`config.mk`:
```
export PLATFORM = ihp-sg13g2
export DESIGN_NAME = des_key_scheduler
export DESIGN_NICKNAME = d
export VERILOG_FILES = /design/src/rtl/des_pkg.sv /design/src/rtl/des_pc1.sv /design/src/rtl/des_pc2.sv /design/src/rtl/des_key_scheduler.sv
export SDC_FILE = /design/constraint.sdc
export NUM_CORES = 1
export LEC_CHECK = 0
export ABC_CLOCK_PERIOD_IN_PS = 1470
export BUFFER_PORTS_ARGS = -buffer_cell sg13g2_buf_2
export CAP_MARGIN = 5
export CORE_MARGIN = 24
export CORE_UTILIZATION = 40
export DETAILED_ROUTE_END_ITERATION = 8
export SLEW_MARGIN = 0
export SYNTH_ARGS = -nofsm -noshare
export SYNTH_HDL_FRONTEND = slang
export SYNTH_SLANG_ARGS = --single-unit
```
`constraint.sdc`:
```
create_clock -name clk -period 1.47 [get_ports clk]
set_input_delay 0.2205 -clock clk [delete_from_list [all_inputs] [get_ports clk]]
set_output_delay 0.2205 -clock clk [all_outputs]
set_load 0.05 [all_outputs]
```
`src/rtl/des_pkg.sv`:
```
// Shared constants, tables and helpers for the DES key schedule and round engine.
package des_pkg;

    localparam int DES_ROUNDS = 16;
    localparam int HALF_W     = 28;
    localparam int SUBKEY_W   = 48;

    // Per-delivery-index rotate amounts; decrypt walks the encrypt schedule backwards.
    localparam logic [1:0] LSHIFT [16] = '{
        2'd1, 2'd1, 2'd2, 2'd2, 2'd2, 2'd2, 2'd2, 2'd2,
        2'd1, 2'd2, 2'd2, 2'd2, 2'd2, 2'd2, 2'd2, 2'd1
    };
    localparam logic [1:0] RSHIFT [16] = '{
        2'd0, 2'd1, 2'd2, 2'd2, 2'd2, 2'd2, 2'd2, 2'd2,
        2'd1, 2'd2, 2'd2, 2'd2, 2'd2, 2'd2, 2'd2, 2'd1
    };

    // Permutation tables in standard DES numbering (bit 1 = MSB).
    localparam int PC1_TAB [56] = '{
        57, 49, 41, 33, 25, 17,  9,
         1, 58, 50, 42, 34, 26, 18,
        10,  2, 59, 51, 43, 35, 27,
        19, 11,  3, 60, 52, 44, 36,
        63, 55, 47, 39, 31, 23, 15,
         7, 62, 54, 46, 38, 30, 22,
        14,  6, 61, 53, 45, 37, 29,
        21, 13,  5, 28, 20, 12,  4
    };

    localparam int PC2_TAB [48] = '{
        14, 17, 11, 24,  1,  5,
         3, 28, 15,  6, 21, 10,
        23, 19, 12,  4, 26,  8,
        16,  7, 27, 20, 13,  2,
        41, 52, 31, 37, 47, 55,
        30, 40, 51, 45, 33, 48,
        44, 49, 39, 56, 34, 53,
        46, 42, 50, 36, 29, 32
    };

    typedef enum logic [1:0] {
        S_IDLE  = 2'd0,
        S_ROUND = 2'd1,
        S_DONE  = 2'd2
    } des_state_e;

    function automatic logic [HALF_W-1:0] rotl28(input logic [HALF_W-1:0] x,
                                                 input logic [1:0] n);
        logic [HALF_W-1:0] r;
        case (n)
            2'd0:    r = x;
            2'd1:    r = {x[26:0], x[27]};
            2'd2:    r = {x[25:0], x[27:26]};
            default: r = {x[24:0], x[27:25]};
        endcase
        return r;
    endfunction

    function automatic logic [HALF_W-1:0] rotr28(input logic [HALF_W-1:0] x,
                                                 input logic [1:0] n);
        logic [HALF_W-1:0] r;
        case (n)
            2'd0:    r = x;
            2'd1:    r = {x[0], x[27:1]};
            2'd2:    r = {x[1:0], x[27:2]};
            default: r = {x[2:0], x[27:3]};
        endcase
        return r;
    endfunction

endpackage

```
`src/rtl/des_pc1.sv`:
```
// DES permuted choice 1: 64-bit key to 56-bit C||D, parity bits dropped.
module des_pc1
    import des_pkg::*;
(
    input  logic [63:0] key,
    output logic [55:0] pc1
);

    // DES bit n lives at key[64-n]; output bit 1 lands at pc1[55].
    for (genvar i = 0; i < 56; i++) begin : g_pc1
        assign pc1[55-i] = key[64-PC1_TAB[i]];
    end

    logic unused_parity;
    assign unused_parity = ^{key[56], key[48], key[40], key[32],
                             key[24], key[16], key[8],  key[0]};

endmodule

```
`src/rtl/des_pc2.sv`:
```
// DES permuted choice 2: 56-bit C||D to 48-bit round subkey (bit 47 = PC2 bit 1).
module des_pc2
    import des_pkg::*;
(
    input  logic [55:0]         cd,
    output logic [SUBKEY_W-1:0] subkey
);

    for (genvar j = 0; j < SUBKEY_W; j++) begin : g_pc2
        assign subkey[SUBKEY_W-1-j] = cd[56-PC2_TAB[j]];
    end

    // CD bits 9,18,22,25,35,38,43,54 are not selected by PC2.
    logic unused_cd;
    assign unused_cd = ^{cd[47], cd[38], cd[34], cd[31],
                         cd[21], cd[18], cd[13], cd[2]};

endmodule

```
`src/rtl/des_key_scheduler.sv`:
```
// DES key schedule sequencer: one PC2 subkey per round over valid/ready,
// K1..K16 for encrypt or K16..K1 for decrypt.
//
//   state   | meaning
//   --------+----------------------------------------------------------
//   S_IDLE  | waiting for start; key and decrypt sampled here only
//   S_ROUND | presenting subkey round_idx, advancing C/D on each accept
//   S_DONE  | one-cycle done pulse after the last subkey is accepted
module des_key_scheduler
    import des_pkg::*;
#(
    parameter int NUM_ROUNDS = DES_ROUNDS
) (
    input  logic                clk,
    input  logic                rst,
    input  logic                start,
    input  logic                decrypt,
    input  logic [63:0]         key,
    output logic [SUBKEY_W-1:0] subkey,
    output logic                subkey_valid,
    input  logic                subkey_ready,
    output logic [3:0]          round_idx,
    output logic                busy,
    output logic                done
);

    localparam logic [3:0] LAST_IDX = 4'(NUM_ROUNDS - 1);

    des_state_e         state;
    logic [HALF_W-1:0]  c_q;
    logic [HALF_W-1:0]  d_q;
    logic               dec_q;
    logic [55:0]        pc1_w;
    logic [HALF_W-1:0]  pc1_c;
    logic [HALF_W-1:0]  pc1_d;
    logic [3:0]         next_idx;
    logic [1:0]         shamt;

    des_pc1 u_pc1 (
        .key (key),
        .pc1 (pc1_w)
    );

    des_pc2 u_pc2 (
        .cd     ({c_q, d_q}),
        .subkey (subkey)
    );

    assign pc1_c    = pc1_w[55:28];
    assign pc1_d    = pc1_w[27:0];
    assign next_idx = round_idx + 4'd1;

    // Amount applied when moving from the current subkey to the next one.
    always_comb begin
        shamt = 2'd0;
        if (dec_q) begin
            shamt = RSHIFT[next_idx];
        end else begin
            shamt = LSHIFT[next_idx];
        end
    end

    always_ff @(posedge clk) begin
        if (rst) begin
            state        <= S_IDLE;
            c_q          <= '0;
            d_q          <= '0;
            dec_q        <= 1'b0;
            round_idx    <= '0;
            subkey_valid <= 1'b0;
            busy         <= 1'b0;
            done         <= 1'b0;
        end else begin
            case (state)
                S_IDLE: begin
                    done <= 1'b0;
                    if (start) begin
                        dec_q        <= decrypt;
                        // Unrotated PC1 already equals C16/D16 (total shift is 28).
                        if (decrypt) begin
                            c_q <= pc1_c;
                            d_q <= pc1_d;
                        end else begin
                            c_q <= rotl28(pc1_c, LSHIFT[0]);
                            d_q <= rotl28(pc1_d, LSHIFT[0]);
                        end
                        round_idx    <= '0;
                        subkey_valid <= 1'b1;
                        busy         <= 1'b1;
                        state        <= S_ROUND;
                    end
                end

                S_ROUND: begin
                    if (subkey_ready) begin
                        if (round_idx == LAST_IDX) begin
                            subkey_valid <= 1'b0;
                            done         <= 1'b1;
                            round_idx    <= '0;
                            state        <= S_DONE;
                        end else begin
                            if (dec_q) begin
                                c_q <= rotr28(c_q, shamt);
                                d_q <= rotr28(d_q, shamt);
                            end else begin
                                c_q <= rotl28(c_q, shamt);
                                d_q <= rotl28(d_q, shamt);
                            end
                            round_idx <= next_idx;
                        end
                    end
                end

                S_DONE: begin
                    done  <= 1'b0;
                    busy  <= 1'b0;
                    state <= S_IDLE;
                end

                default: begin
                    subkey_valid <= 1'b0;
                    busy         <= 1'b0;
                    done         <= 1'b0;
                    round_idx    <= '0;
                    state        <= S_IDLE;
                end
            endcase
        end
    end

endmodule
```
# Word level (Yosys, flattened, before mapping)
# Memories as Yosys holds them, arrays and structs flattened.
# Index checks and enable logic that the tools add are counted.
classes:
  addsub: 1
  n_mul: 0
  div_mod_pow: 0
  order_cmp: 1
  eq_ne: 10
  shift: 0
  muxes: 34
  n_bitwise: 3
  reduce_logical: 11
op_table:
  columns: ["op", "n"]
  rows:
  - ["$pmux W28 S3", 4]
  - ["$mux W28", 10]
  - ["$pmux W28 S2", 2]
  - ["$mux W2", 8]
  - ["$mux W4", 3]
  - ["$pmux W4 S3", 1]
  - ["$ne A2 B2 Y1 const B", 5]
  - ["$reduce_and A2 Y1", 3]
  - ["$reduce_and A3 Y1", 2]
  - ["$ge A5 B5 Y1 const B", 1]
  - ["$not A4 Y5", 1]
  - ["$reduce_and A5 Y1", 1]
  - ["$add A4 B1 Y4 const B", 1]
  - ["$eq A2 B1 Y1 const B", 2]
  - ["$eq A2 B2 Y1 const B", 2]
  - ["$eq A4 B4 Y1 const B", 1]
  - ["$logic_not A2 Y1", 2]
  - ["$pmux W2 S2", 1]
  - ["$reduce_and A4 Y1", 1]
  - ["$mux W1", 3]
  - ["$pmux W1 S3", 1]
  - ["$not A1 Y1", 2]
  - ["$pmux W1 S2", 1]
  - ["$reduce_bool A2 Y1", 1]
  - ["$reduce_or A2 Y1", 1]
word_totals:
  ff_bits: 66
  latch_bits: 0
  mem_bits_rw: 0
  mem_bits_ro: 64
  output_inout_bits: 55
  wordCells: 70
  mem_count: 2
mem_list:
  columns: ["memory", "words", "width", "read_ports", "rd_ports_with_merged_regs", "write_ports", "line", "source"]
  rows:
  - ["(no name shown)", 16, 2, 1, 0, 0, "des_key_scheduler.sv:59", "shamt = LSHIFT[next_idx];"]
  - ["(no name shown)", 16, 2, 1, 0, 0, "des_key_scheduler.sv:57", "shamt = RSHIFT[next_idx];"]

# Logic depth before layout (Yosys ltp)
# Gate-level depths: netlist (run 1).
logic_depth:
  ltp_word: 12
  mapped_depth: 11
  ltp_nobuf: 6

# Hierarchy
# A second synthesis (run 1) with hierarchy kept.
unflattened:
  cells_unflattened: 1198
  hier_area_um2: 13698.7
modules_own_cells:
  columns: ["mod", "instances", "cells_each", "area_each_um2"]
  rows:
  - ["des_key_scheduler", 1, 1094, 12943.9]
  - ["des_pc1", 1, 56, 406.4]
  - ["des_pc2", 1, 48, 348.4]

# Worst setup path before layout (run 1)
# OpenSTA, ideal clock, no wires.
synth_timing:
  path_kind: "register to register"
  start: "reg round_idx[1]"
  end: "reg c_q[24]"
  setup_ns: 0.138
  t_arrival_ns: 1.348
  setup_slack_ns: -0.016
  stages_incl_launch_ff: 10
  path_buffers: 4
  period_less_slack_ns: 1.486
  cell_sequence: "dfrbpq_1 > buf_4 > and2_1 > buf_1 > a21o_1 > buf_2 > buf_4 > nor3_1 > or4_1 > a221oi_1"
synth_between:
  elab_chain_len: 12
  word_cells_on_any_way: 22
  classes_between: "1 x add/sub; 5 x eq/ne; 11 x mux; 1 x bitwise; 2 x reduce/logical; 2 x memory"
synth_lines:
  columns: ["item", "line", "source"]
  rows:
  - ["start, declared", "des_key_scheduler.sv:22", "output logic [3:0] round_idx,"]
  - ["start signal, assigned", "des_key_scheduler.sv:109", "round_idx <= next_idx;"]
  - ["$add A4 B1 Y4", "des_key_scheduler.sv:51", "assign next_idx = round_idx + 4'd1;"]
  - ["$not A4 Y5 (not written as such)", "des_key_scheduler.sv:57, des_key_scheduler.sv:59", null]
  - ["$mem_v2 Z16 W2, on equally long branches", null, null]
  - ["$mux W2, on equally long branches (2 in a row)", "des_key_scheduler.sv:59, des_key_scheduler.sv:57", null]
  - ["$mux W2", "des_key_scheduler.sv:56", "if (dec_q) begin"]
  - ["$eq A2 B2 Y1 (tied with other cells)", "des_pkg.sv:50, des_pkg.sv:62", null]
  - ["$pmux W28 S3, on equally long branches", "des_pkg.sv:50, des_pkg.sv:62", null]
  - ["$mux W28", "des_key_scheduler.sv:102", "if (dec_q) begin"]
  - ["$mux W28", "des_key_scheduler.sv:96", "if (round_idx == LAST_IDX) begin"]
  - ["$mux W28", "des_key_scheduler.sv:95", "if (subkey_ready) begin"]
  - ["$pmux W28 S2", "des_key_scheduler.sv:74", "case (state)"]
  - ["end signal, assigned", "des_key_scheduler.sv:81", "c_q <= pc1_c;"]
  - ["end signal, assigned", "des_key_scheduler.sv:103", "c_q <= rotr28(c_q, shamt);"]
  - ["end signal, assigned", "des_key_scheduler.sv:106", "c_q <= rotl28(c_q, shamt);"]
  - ["end, declared", "des_key_scheduler.sv:30", "logic [HALF_W-1:0] c_q;"]
# Parallel ways exist; a longest one is shown, timed or not. The select of a mux whose other input is x is not followed.
# A chain may end at the register's enable or synchronous reset.

# Final worst setup path (run 1)
layout_timing:
  start: "reg round_idx[3]"
  end: "reg c_q[17]"
# Same word-level chain as after synthesis.

==> qor.yml, run 1 <==
status:
  status: "complete, but fails checks"
  violations: "fanout limit"
floorplanning:
  rows: 47
  io_pins: 124
  initial_utilization_pct: 41.1
  dieHeight_um: 230
  die_w_um: 230
  taps: 0
  core-area_mm2: 0.0323
  dieArea_mm2: 0.0530
cells_and_area:
  drive_above_1_share_pct: 17.6
  areaGrowthSynthToFinish_pct: 24.2
  seq_area_mm2: 0.00324
  n_fill_cell: 1985
  final_nets: 1447
  diodes: 0
  multi_input_area_mm2: 0.00822
detailed_routing:
  wl_per_cell_um: 31.1
  wl_metal2_mm: 20.5
  dr_wl_metal3_mm: 18.5
  vias: 9515
  dr.pass1.iters: 5
  drc: 0
  antenna_left: 0
  wl_metal4_mm: 3.95
  wl_mm: 43.2
  drtIter0Drc: 972
  routed.top_layer: "Metal5"
  vias_per_cell: 6.85
clock_tree:
  htree_levels: 4
  clockBufferDepth: 2
  clock_sinks: 66
  ctsHoldBuffers: 0
  clockRootBuffer: "buf_8"
  cts.clk_slew.worst_paths_ns: 0.03
  cts_tree: "built"
  clk_latency_ns: 0.30
  cts_made_buffers: 17
job:
  max_cap_violations: 0
global_routing:
  grt_max_degree: 17
  globalRouteOverflowTotal: 0
  antenna_found_initial: 0
  grtUsageTotal_pct: 10.5
  grt_pass1_wl_mm: 62.8
  grt_pass1_vias: 8710
sta:
  period_share_pct: 97.7
  tightest_slew_ns: 0.269
  slew_headroom_pct: 89.3
  max_freq_mhz: 696
  setup_viol: 0
  clock_skew_ns: 0.00311
  maxSlewViolCount: 0
  hold_viol_final: 0
  drv_fanout: 1
  rsz0062_at_grt: "yes"
  hold_ws_ns: 0.0761
  min_period_ns: 1.44
critical_path:
  reg2reg_slack_ns: 0.03
  reg2reg_depth: 10
  crit_required_ns: 1.63
  crit_path_end_kind: "flip-flop"
  cp_max_fo: 8
  r2r-end: "c_q[17]"
  crit_type: "flip-flop to flip-flop"
  cp-start-kind: "flip-flop"
  r2r-start: "round_idx[3]"
  endpoint: "c_q[17]"
  crit_path_start: "round_idx[3]"
  critPathArrivalTime_ns: 1.60
logic_synthesis:
  synth_comb_area_leader: "compound AO/OA/AOI/OAI gates"
  syn_area_per_cell_um2: 11.6
  synthFlopType: "dfrbpq_1"
  synth_mux_area_share_pct: 3.14
  synth-seq-area-share_pct: 24.3
  synthTopCellsByArea: "dfrbpq_1 (24%), a21oi_1 (12%), o21ai_1 (11%), buf_1 (10%), a221oi_1 (9.1%)"
  synth_commonest_cells: "buf_1 (185), a21oi_1 (171), o21ai_1 (166), a221oi_1 (83), nand2_1 (74)"
  yosysTopAreaCellShare_pct: 24.3
  synthesis.area_mm2: 0.0133
  syn_inst: 1142
  yosysWarnings: 1
  yosys.area.top_type: "dfrbpq_1"
  synth-compound-area-share_pct: 38.5
  synth-xor-area-share_pct: 0.218
  synth-seq-cells: 66
  synth.distinct_cells: 31
  synthSimpleGateAreaFrac_pct: 19.6
  yosysMostFrequentCell: "buf_1"
place:
  io_buffers: 115
  gp_congestion: 0.545
  post-dp-hpwl_mm: 34.3
worst_hold_path:
  min_path_type: "primary input to flip-flop"
pwr:
  irDropWorstVdd_uv: 11600
  p_leak_nw: 1070
  power_mw: 6.78
  power_density_mw_per_mm2: 411
-- metrics by stage --
stage	util [%]	TNS [ns]	cells	cell area (µm²)	worst slack (ns)
after floorplan	-	0	1207	13800	0.00137
after global placement	47.3	-0.0145	1339	15300	-0.0145
after detailed placement	47.3	-0.0950	1340	15300	-0.0223
after CTS	50.0	0	1372	16200	0.00415
after global routing	51.1	-0.237	1390	16500	-0.0448
final	51.1	0	1390	16500	0.0342
-- sequential cells by signal (all words and copies together) (netlist names) --
| signal | cells |
|---|---|
| state | 2 |
| c_q | 28 |
| done | 1 |
| round_idx | 4 |
| d_q | 28 |
| busy | 1 |
| dec_q | 1 |
| subkey_valid | 1 |
-- cell type report --
type | instances | share of cell area, %
inverters | 30 | 0.989
tie cells | 66 | 2.90
multi-input cells | 824 | 49.8
clock inverters | 14 | 0.462
clock buffers | 17 | 4.54
repair buffers | 373 | 21.7
flip-flops and latches | 66 | 19.6
-- per-layer routing --
| metal | global-route usage [%] | vias to the layer above |
|---|---|---|
| Metal3 | 16.5 | 617 |
| Metal1 | - | 4499 |
| Metal4 | 0.652 | 32 |
| Metal2 | 26.1 | 4367 |
| Metal5 | 0.0199 | - |
-- worst min-delay path by stage --
stage	start	to	slack [ns]	cells after the start
6_report	rst	subkey_valid	0.08	2
2_1_floorplan	subkey_ready	state[1]	0.33	2
5_1_grt	rst	subkey_valid	0.05	2
3_5_place_dp	done	done	0.31	2
3_3_place_gp	done	done	0.28	2
4_1_cts	rst	subkey_valid	0.05	2
-- worst max-delay path, stage by stage, from the launching register on --
cell,delay [ns]
dfrbpq_2,0.20
buf_8,0.08
or2_1,0.11
buf_1,0.09
buf_2,0.10
and2_2,0.16
buf_8,0.11
a21oi_1,0.07
o21ai_1,0.18
o21ai_1,0.10
o21ai_1,0.11
-- power breakdown --
group | switching [mW] | total (mW) | internal, mW
registers | 0.203 | 2.83 | 2.62
clock network | 0.760 | 2.42 | 1.66
logic | 0.952 | 1.53 | 0.582
-- cell usage in the layout, fill, tap and decap left out, types with 2 or more instances in the layout --
cell type,synthesis,layout
buf_2,27,165
buf_8,1,28
inv_1,30,44
nand2b_1,48,47
buf_16,0,17
nor2_2,1,2
a21o_2,0,2
nor2_1,66,65
a21oi_1,171,166
o21ai_1,166,166
and2_2,0,2
or2_1,3,2
nand3_1,15,15
a22oi_1,49,49
and3_1,2,2
buf_4,8,13
dfrbpq_1,66,63
nand3b_1,13,13
mux2_1,23,23
tiehi,1,66
buf_1,185,167
a221oi_1,83,83
a21oi_2,0,5
nor3_2,1,2
a21o_1,25,23
nor2b_1,40,40
nand2_1,74,73
nor3_1,35,34
dfrbpq_2,0,3
-- timing repair --
item,CTS,global route
setup buffers,1,19
gates resized for setup,8,53
setup endpoints to repair,11,52
pin swaps,1,33
-- cell families (layout without fill, tap and decap cells) --
logic type | Yosys count | count (layout)
muxes | 23 | 23
AOI/OAI and AO/OA | 494 | 494
DFF | 66 | 66
buffers and inverters | 251 | 434
xor gates and xnor gates | 2 | 2
other | 1 | 66
and+or+nand+nor | 305 | 305
No activity file was read; power rests on OpenSTA's default activity.
==> inputs of run 2 (changes only) <==
--- a/config.mk
+++ b/config.mk
@@ -11,6 +11,7 @@
 export CORE_MARGIN = 24
 export CORE_UTILIZATION = 40
 export DETAILED_ROUTE_END_ITERATION = 8
+export SETUP_SLACK_MARGIN = 0.5
 export SLEW_MARGIN = 0
 export SYNTH_ARGS = -nofsm -noshare
 export SYNTH_HDL_FRONTEND = slang
==> run 2 against run 1 <==
Compared with the run above:
- the run ends with fanout limit, setup timing unresolved
- clock power barely moved
- sequential cell count did not move
- first-iteration DRC count fell by 25%
- count of clock-buffer cells in the layout did not move
- design area rose by 16%
- non-clock buffer count rose by 91
- global-route usage rose by 0.58 points
- total power rose by 6.2%
- wire length rose by 4.9%
- critical endpoint is now d_q[27]
- largest cell class unchanged
- largest power group unchanged
==> qor.yml, run 2 (synthesis gave the netlist of run 1 again) <==
clock_tree:
  clock_sinks: 66
  cts_tree: "built"
  cts_made_buffers: 17
  clockRootBuffer: "buf_8"
  ctsHoldBuffers: 0
  cts.clk_slew.worst_paths_ns: 0.03
  htree_levels: 4
  clockBufferDepth: 2
  clk_latency_ns: 0.30
place:
  post-place-ws_ns: 0.0324
  dpl_cell_area_mm2: 0.0155
  io_buffers: 115
  post-dp-hpwl_mm: 34.2
  gp_congestion: 0.545
pwr:
  seqPwrFrac_pct: 39.8
  switching_share_pct: 27.7
  p_switching_mw: 1.99
  intPower_mw: 5.20
  clockPowerShare_pct: 33.2
  p_leak_nw: 999
  pwr-share-comb_pct: 26.9
  power_density_mw_per_mm2: 377
  irDropWorstVdd_uv: 9940
  power_mw: 7.20
floorplanning:
  rows: 47
  dieHeight_um: 230
  taps: 0
  core-area_mm2: 0.0323
  io_pins: 124
  initial_utilization_pct: 41.1
  die_w_um: 230
  dieArea_mm2: 0.0530
status:
  status: "complete, but fails checks"
  violations: "fanout limit, setup timing"
critical_path:
  critPathArrivalTime_ns: 1.69
  r2r-start: "round_idx[3]"
  reg2reg_depth: 10
  r2r-end: "d_q[27]"
  reg2reg_slack_ns: -0.03
  cp_max_fo: 8
  crit_type: "flip-flop to flip-flop"
  crit_required_ns: 1.65
  cp-start-kind: "flip-flop"
  crit_path_end_kind: "flip-flop"
detailed_routing:
  antenna_left: 0
  drc: 0
  drtIter0Drc: 728
  dr_wl_metal3_mm: 22.1
  wl_metal2_mm: 19.2
  wl_metal4_mm: 3.78
  wl_per_cell_um: 30.6
  dr.pass1.iters: 5
  vias_per_cell: 6.59
  wl_mm: 45.3
  vias: 9753
cells_and_area:
  n_fill_cell: 1746
  diodes: 0
  final_cell_mix: "buf_1 (197), o21ai_1 (166), a21oi_1 (141), buf_2 (136), buf_8 (97)"
  seq_area_mm2: 0.00332
  final_common_cell: "buf_1"
  drive_above_1_share_pct: 27.1
  final_nets: 1538
  areaGrowthSynthToFinish_pct: 43.8
  top_regs: "c_q (28), d_q (28), round_idx (4)"
  multi_input_area_mm2: 0.00849
  postLayoutCellArea_mm2: 0.0191
sta:
  clock_skew_ns: 0.00349
  max_freq_mhz: 666
  period_share_pct: 102
  maxSlewViolCount: 0
  setup_ws_ns: -0.0325
  hold_ws_ns: 0.192
  rsz0062_at_grt: "yes"
  slew_headroom_pct: 89.0
  setup_viol: 5
  drv_fanout: 1
  hold_viol_final: 0
  tightest_slew_ns: 0.277
  min_period_ns: 1.50
  setup_tns_ns: -0.0958
global_routing:
  grtUsageTotal_pct: 11.1
  grt_pass1_vias: 9324
  globalRouteOverflowTotal: 0
  grt_max_degree: 17
  antenna_found_initial: 0
  grt_pass1_wl_mm: 66.0
worst_hold_path:
  hold_start: "start"
  hold-path-cell-count: 4
  min_path_type: "primary input to flip-flop"
  hold_end: "state[0]"
job:
  max_cap_violations: 0
[run 2: cell count changes in the layout (fill, tap and decap cells not counted), moves of 9 or more]
cell      before  now
buf_1        167  197
nor3_1        34   25
buf_2        165  136
buf_4         13   22
a21oi_2        5   30
dfrbpq_2       3   47
buf_16        17   29
buf_8         28   97
nor3_2         2   11
a21oi_1      166  141
dfrbpq_1      63   19
[run 2: worst max-delay path, stage by stage (launching register included)]
cell and delay, ns:
dfrbpq_2 0.22, nor4_2 0.24, buf_1 0.13, a21oi_2 0.04, buf_8 0.11, buf_8 0.08
buf_16 0.07, a221oi_1 0.14, a22oi_1 0.14, a221oi_1 0.15, nor3_1 0.06
[run 2: area by class of cell]
type,count,share of cell area [%]
clock buffer,17,3.92
sequential,66,17.4
tie,66,2.51
clock inverter,14,0.399
timing repair buffer,464,30.5
multi-input combinational,824,44.4
inverter,30,0.854
[run 2: worst max-delay path by stage]
stage / startpoint / end / slack (ns) / cells past startpoint
final: round_idx[3] / d_q[27] / -0.03 / 10
after global routing: round_idx[3] / d_q[27] / -0.09 / 10
after CTS: round_idx[2] / d_q[18] / 0.08 / 7
after detailed placement: round_idx[2] / d_q[13] / 0.03 / 8
after global placement: round_idx[2] / c_q[1] / 0.04 / 7
after floorplan: round_idx[3] / c_q[24] / 0.13 / 9
[run 2: what timing repair did]
| action | 4_1_cts | 5_1_grt |
|---|---|---|
| pin swaps | 55 | 58 |
| cloned | 0 | 0 |
| gates resized for setup | 254 | 95 |
| endpoints found under the setup margin | 111 | 100 |
| setup buffers | 42 | 46 |
[run 2: metrics by stage]
| stage | cells | utilization, % |
|---|---|---|
| global route | 1481 | 59.1 |
| finish | 1481 | 59.1 |
| CTS | 1435 | 56.0 |
| detailed placement | 1362 | 47.9 |
| floorplan | 1207 | - |
| global placement | 1361 | 47.9 |
[run 2: per-layer routing]
metal | global-route usage (%) | vias up | part of all wire (%)
Metal1 | - | 4686 | -
Metal2 | 24.7 | 4431 | 42
Metal3 | 19.8 | 608 | 49
Metal4 | 0.451 | 28 | 8.3
Metal5 | 0 | - | 0.45
[run 2: power groups by stage]
stage,clock (mW),combinational [mW],sequential [mW]
6_report,2.39,1.94,2.87
4_1_cts,2.42,1.74,2.85
2_1_floorplan,0,1.16,2.68
3_3_place_gp,0,1.47,2.84
3_5_place_dp,0,1.49,2.84
5_1_grt,2.51,2.07,2.88
==> inputs of run 3 (changes only) <==
--- a/config.mk
+++ b/config.mk
@@ -6,7 +6,7 @@
 export NUM_CORES = 1
 export LEC_CHECK = 0
 export ABC_CLOCK_PERIOD_IN_PS = 1470
-export BUFFER_PORTS_ARGS = -buffer_cell sg13g2_buf_2
+export BUFFER_PORTS_ARGS = -buffer_cell sg13g2_buf_4
 export CAP_MARGIN = 5
 export CORE_MARGIN = 24
 export CORE_UTILIZATION = 40
==> run 3 against run 2 <==
Compared with the run above:
- the run ends with fanout limit unresolved
- global-route usage hardly changed
- hold slack lost 0.094 ns
- final cell count fell by 0.88%
- die area stayed put
- utilization grew 0.16 points
- total power up 0.66%
- via count is 0.18% lower
- largest cell class unchanged
==> qor.yml, run 3 (synthesis gave the netlist of run 1 again) <==
sta:
  rsz0062_at_grt: "yes"
  clock_skew_ns: 0.00537
  slew_headroom_pct: 88.8
  hold_ws_ns: 0.0988
  hold_viol_final: 0
  max_freq_mhz: 696
  min_period_ns: 1.44
  setup_tns_ns: 0
  period_share_pct: 97.7
  drv_fanout: 1
  setup_viol: 0
  maxSlewViolCount: 0
  setup_ws_ns: 0.0337
  tightest_slew_ns: 0.282
status:
  violations: "fanout limit"
  status: "complete, but fails checks"
detailed_routing:
  drtIter0Drc: 861
  drc: 0
  dr.pass1.iters: 6
  dr_wl_metal3_mm: 22.7
  vias_per_cell: 6.63
  wl_mm: 46.0
  wl_metal4_mm: 3.80
  wl_per_cell_um: 31.4
  antenna_left: 0
  wl_metal2_mm: 19.2
  vias: 9735
critical_path:
  r2r-start: "round_idx[3]"
  crit_required_ns: 1.64
  crit_path_start: "round_idx[3]"
  critPathArrivalTime_ns: 1.61
  cp-start-kind: "flip-flop"
  crit_type: "flip-flop to flip-flop"
  crit_chain: "or2_1, a21oi_2, buf_8, buf_8, buf_16, a22oi_1, buf_2, a221oi_1, o21ai_1, o21ai_1"
  crit_path_end_kind: "flip-flop"
  cp_slowest_stage_delay_ns: 0.21
  cpMaxStageDelayCell: "dfrbpq_2"
  cp_max_fo: 8
clock_tree:
  cts_made_buffers: 17
  clk_latency_ns: 0.30
  clock_sinks: 66
  htree_levels: 4
  clockBufferDepth: 2
  cts.clk_slew.worst_paths_ns: 0.03
  cts_tree: "built"
  clockRootBuffer: "buf_8"
  ctsHoldBuffers: 0
floorplanning:
  dieHeight_um: 230
  initial_utilization_pct: 41.1
  dieArea_mm2: 0.0530
  io_pins: 124
  die_w_um: 230
  core-area_mm2: 0.0323
  rows: 47
  taps: 0
global_routing:
  metal4_usage_pct: 0.443
  antenna_found_initial: 0
  grt_pass1_vias: 9263
  use_metal2_pct: 23.9
  grt_use_metal3_pct: 20.4
  globalRouteOverflowTotal: 0
  grt_max_degree: 17
  grtUsageTotal_pct: 11.1
  gr-max-usage-layer: "Metal2"
  grt_pass1_wl_mm: 66.2
cells_and_area:
  final_cell_mix: "buf_1 (199), o21ai_1 (166), a21oi_1 (148), buf_4 (97), a221oi_1 (83)"
  multi_input_area_mm2: 0.00839
  postLayoutCellArea_mm2: 0.0192
  seq_area_mm2: 0.00332
  finalNonFillerCells: 1468
  n_fill_cell: 1761
  final_common_cell: "buf_1"
  final_nets: 1525
  areaGrowthSynthToFinish_pct: 44.2
  diodes: 0
  final_util_pct: 59.3
  top_regs: "c_q (28), d_q (28), round_idx (4)"
  drive_above_1_share_pct: 25.2
worst_hold_path:
  min_path_type: "primary input to flip-flop"
  hold_start: "rst"
job:
  max_cap_violations: 0
pwr:
  power_mw: 7.24
  power_density_mw_per_mm2: 378
  irDropWorstVdd_uv: 20300
  p_leak_nw: 995
place:
  dp_cells: 1348
  post-dp-hpwl_mm: 35.0
  dpl_cell_area_mm2: 0.0159
  post-place-ws_ns: -0.0277
  gp_congestion: 0.543
  io_buffers: 115
-- run 3: changes by cell type in the layout (fill, tap and decap cells not counted), moves of 7 or more --
cell	change
a21oi_1	+7
a21oi_2	-7
buf_2	-74
buf_4	+75
buf_8	-20
-- run 3: path summary, 6_finish.rpt --
| check | endpoint | slack, ns | depth (start not counted) |
|---|---|---|---|
| min reg2reg | done | 0.30 | 2 |
| max | c_q[6] | 0.03 | 10 |
| min | round_idx[1] | 0.1 | 2 |
| max reg2reg | c_q[6] | 0.03 | 10 |
-- run 3: metal layers --
metal	up-vias	part of all wire [%]
Metal2	4436	42
Metal4	38	8.3
Metal1	4653	-
Metal5	-	0.77
Metal3	608	49
-- run 3: report_power, final --
group | internal [mW] | total [mW] | switching [mW]
combinational | 0.923 | 1.99 | 1.07
sequential | 2.66 | 2.86 | 0.204
clock | 1.66 | 2.39 | 0.737
-- run 3: layout make-up --
class,count,area share (%)
Multi-Input combinational cell,824,43.8
Timing Repair Buffer,451,31.2
Sequential cell,66,17.3
Clock buffer,17,3.91
Tie cell,66,2.50
Inverter,30,0.852
Clock inverter,14,0.398
-- run 3: what timing repair did --
action                                  4_1_cts  5_1_grt
setup buffers                                31       58
resized for setup                           180       94
endpoints found under the setup margin      106      103
pin swaps                                    40       53
-- run 3: worst max-delay path, delay by kind of cell, from the launching register on --
kind | cells | cell delay [ns]
AO/OA/AOI/OAI | 5 | 0.52
buffers and inverters | 4 | 0.40
flip-flops | 1 | 0.21
AND/OR/NAND/NOR | 1 | 0.17
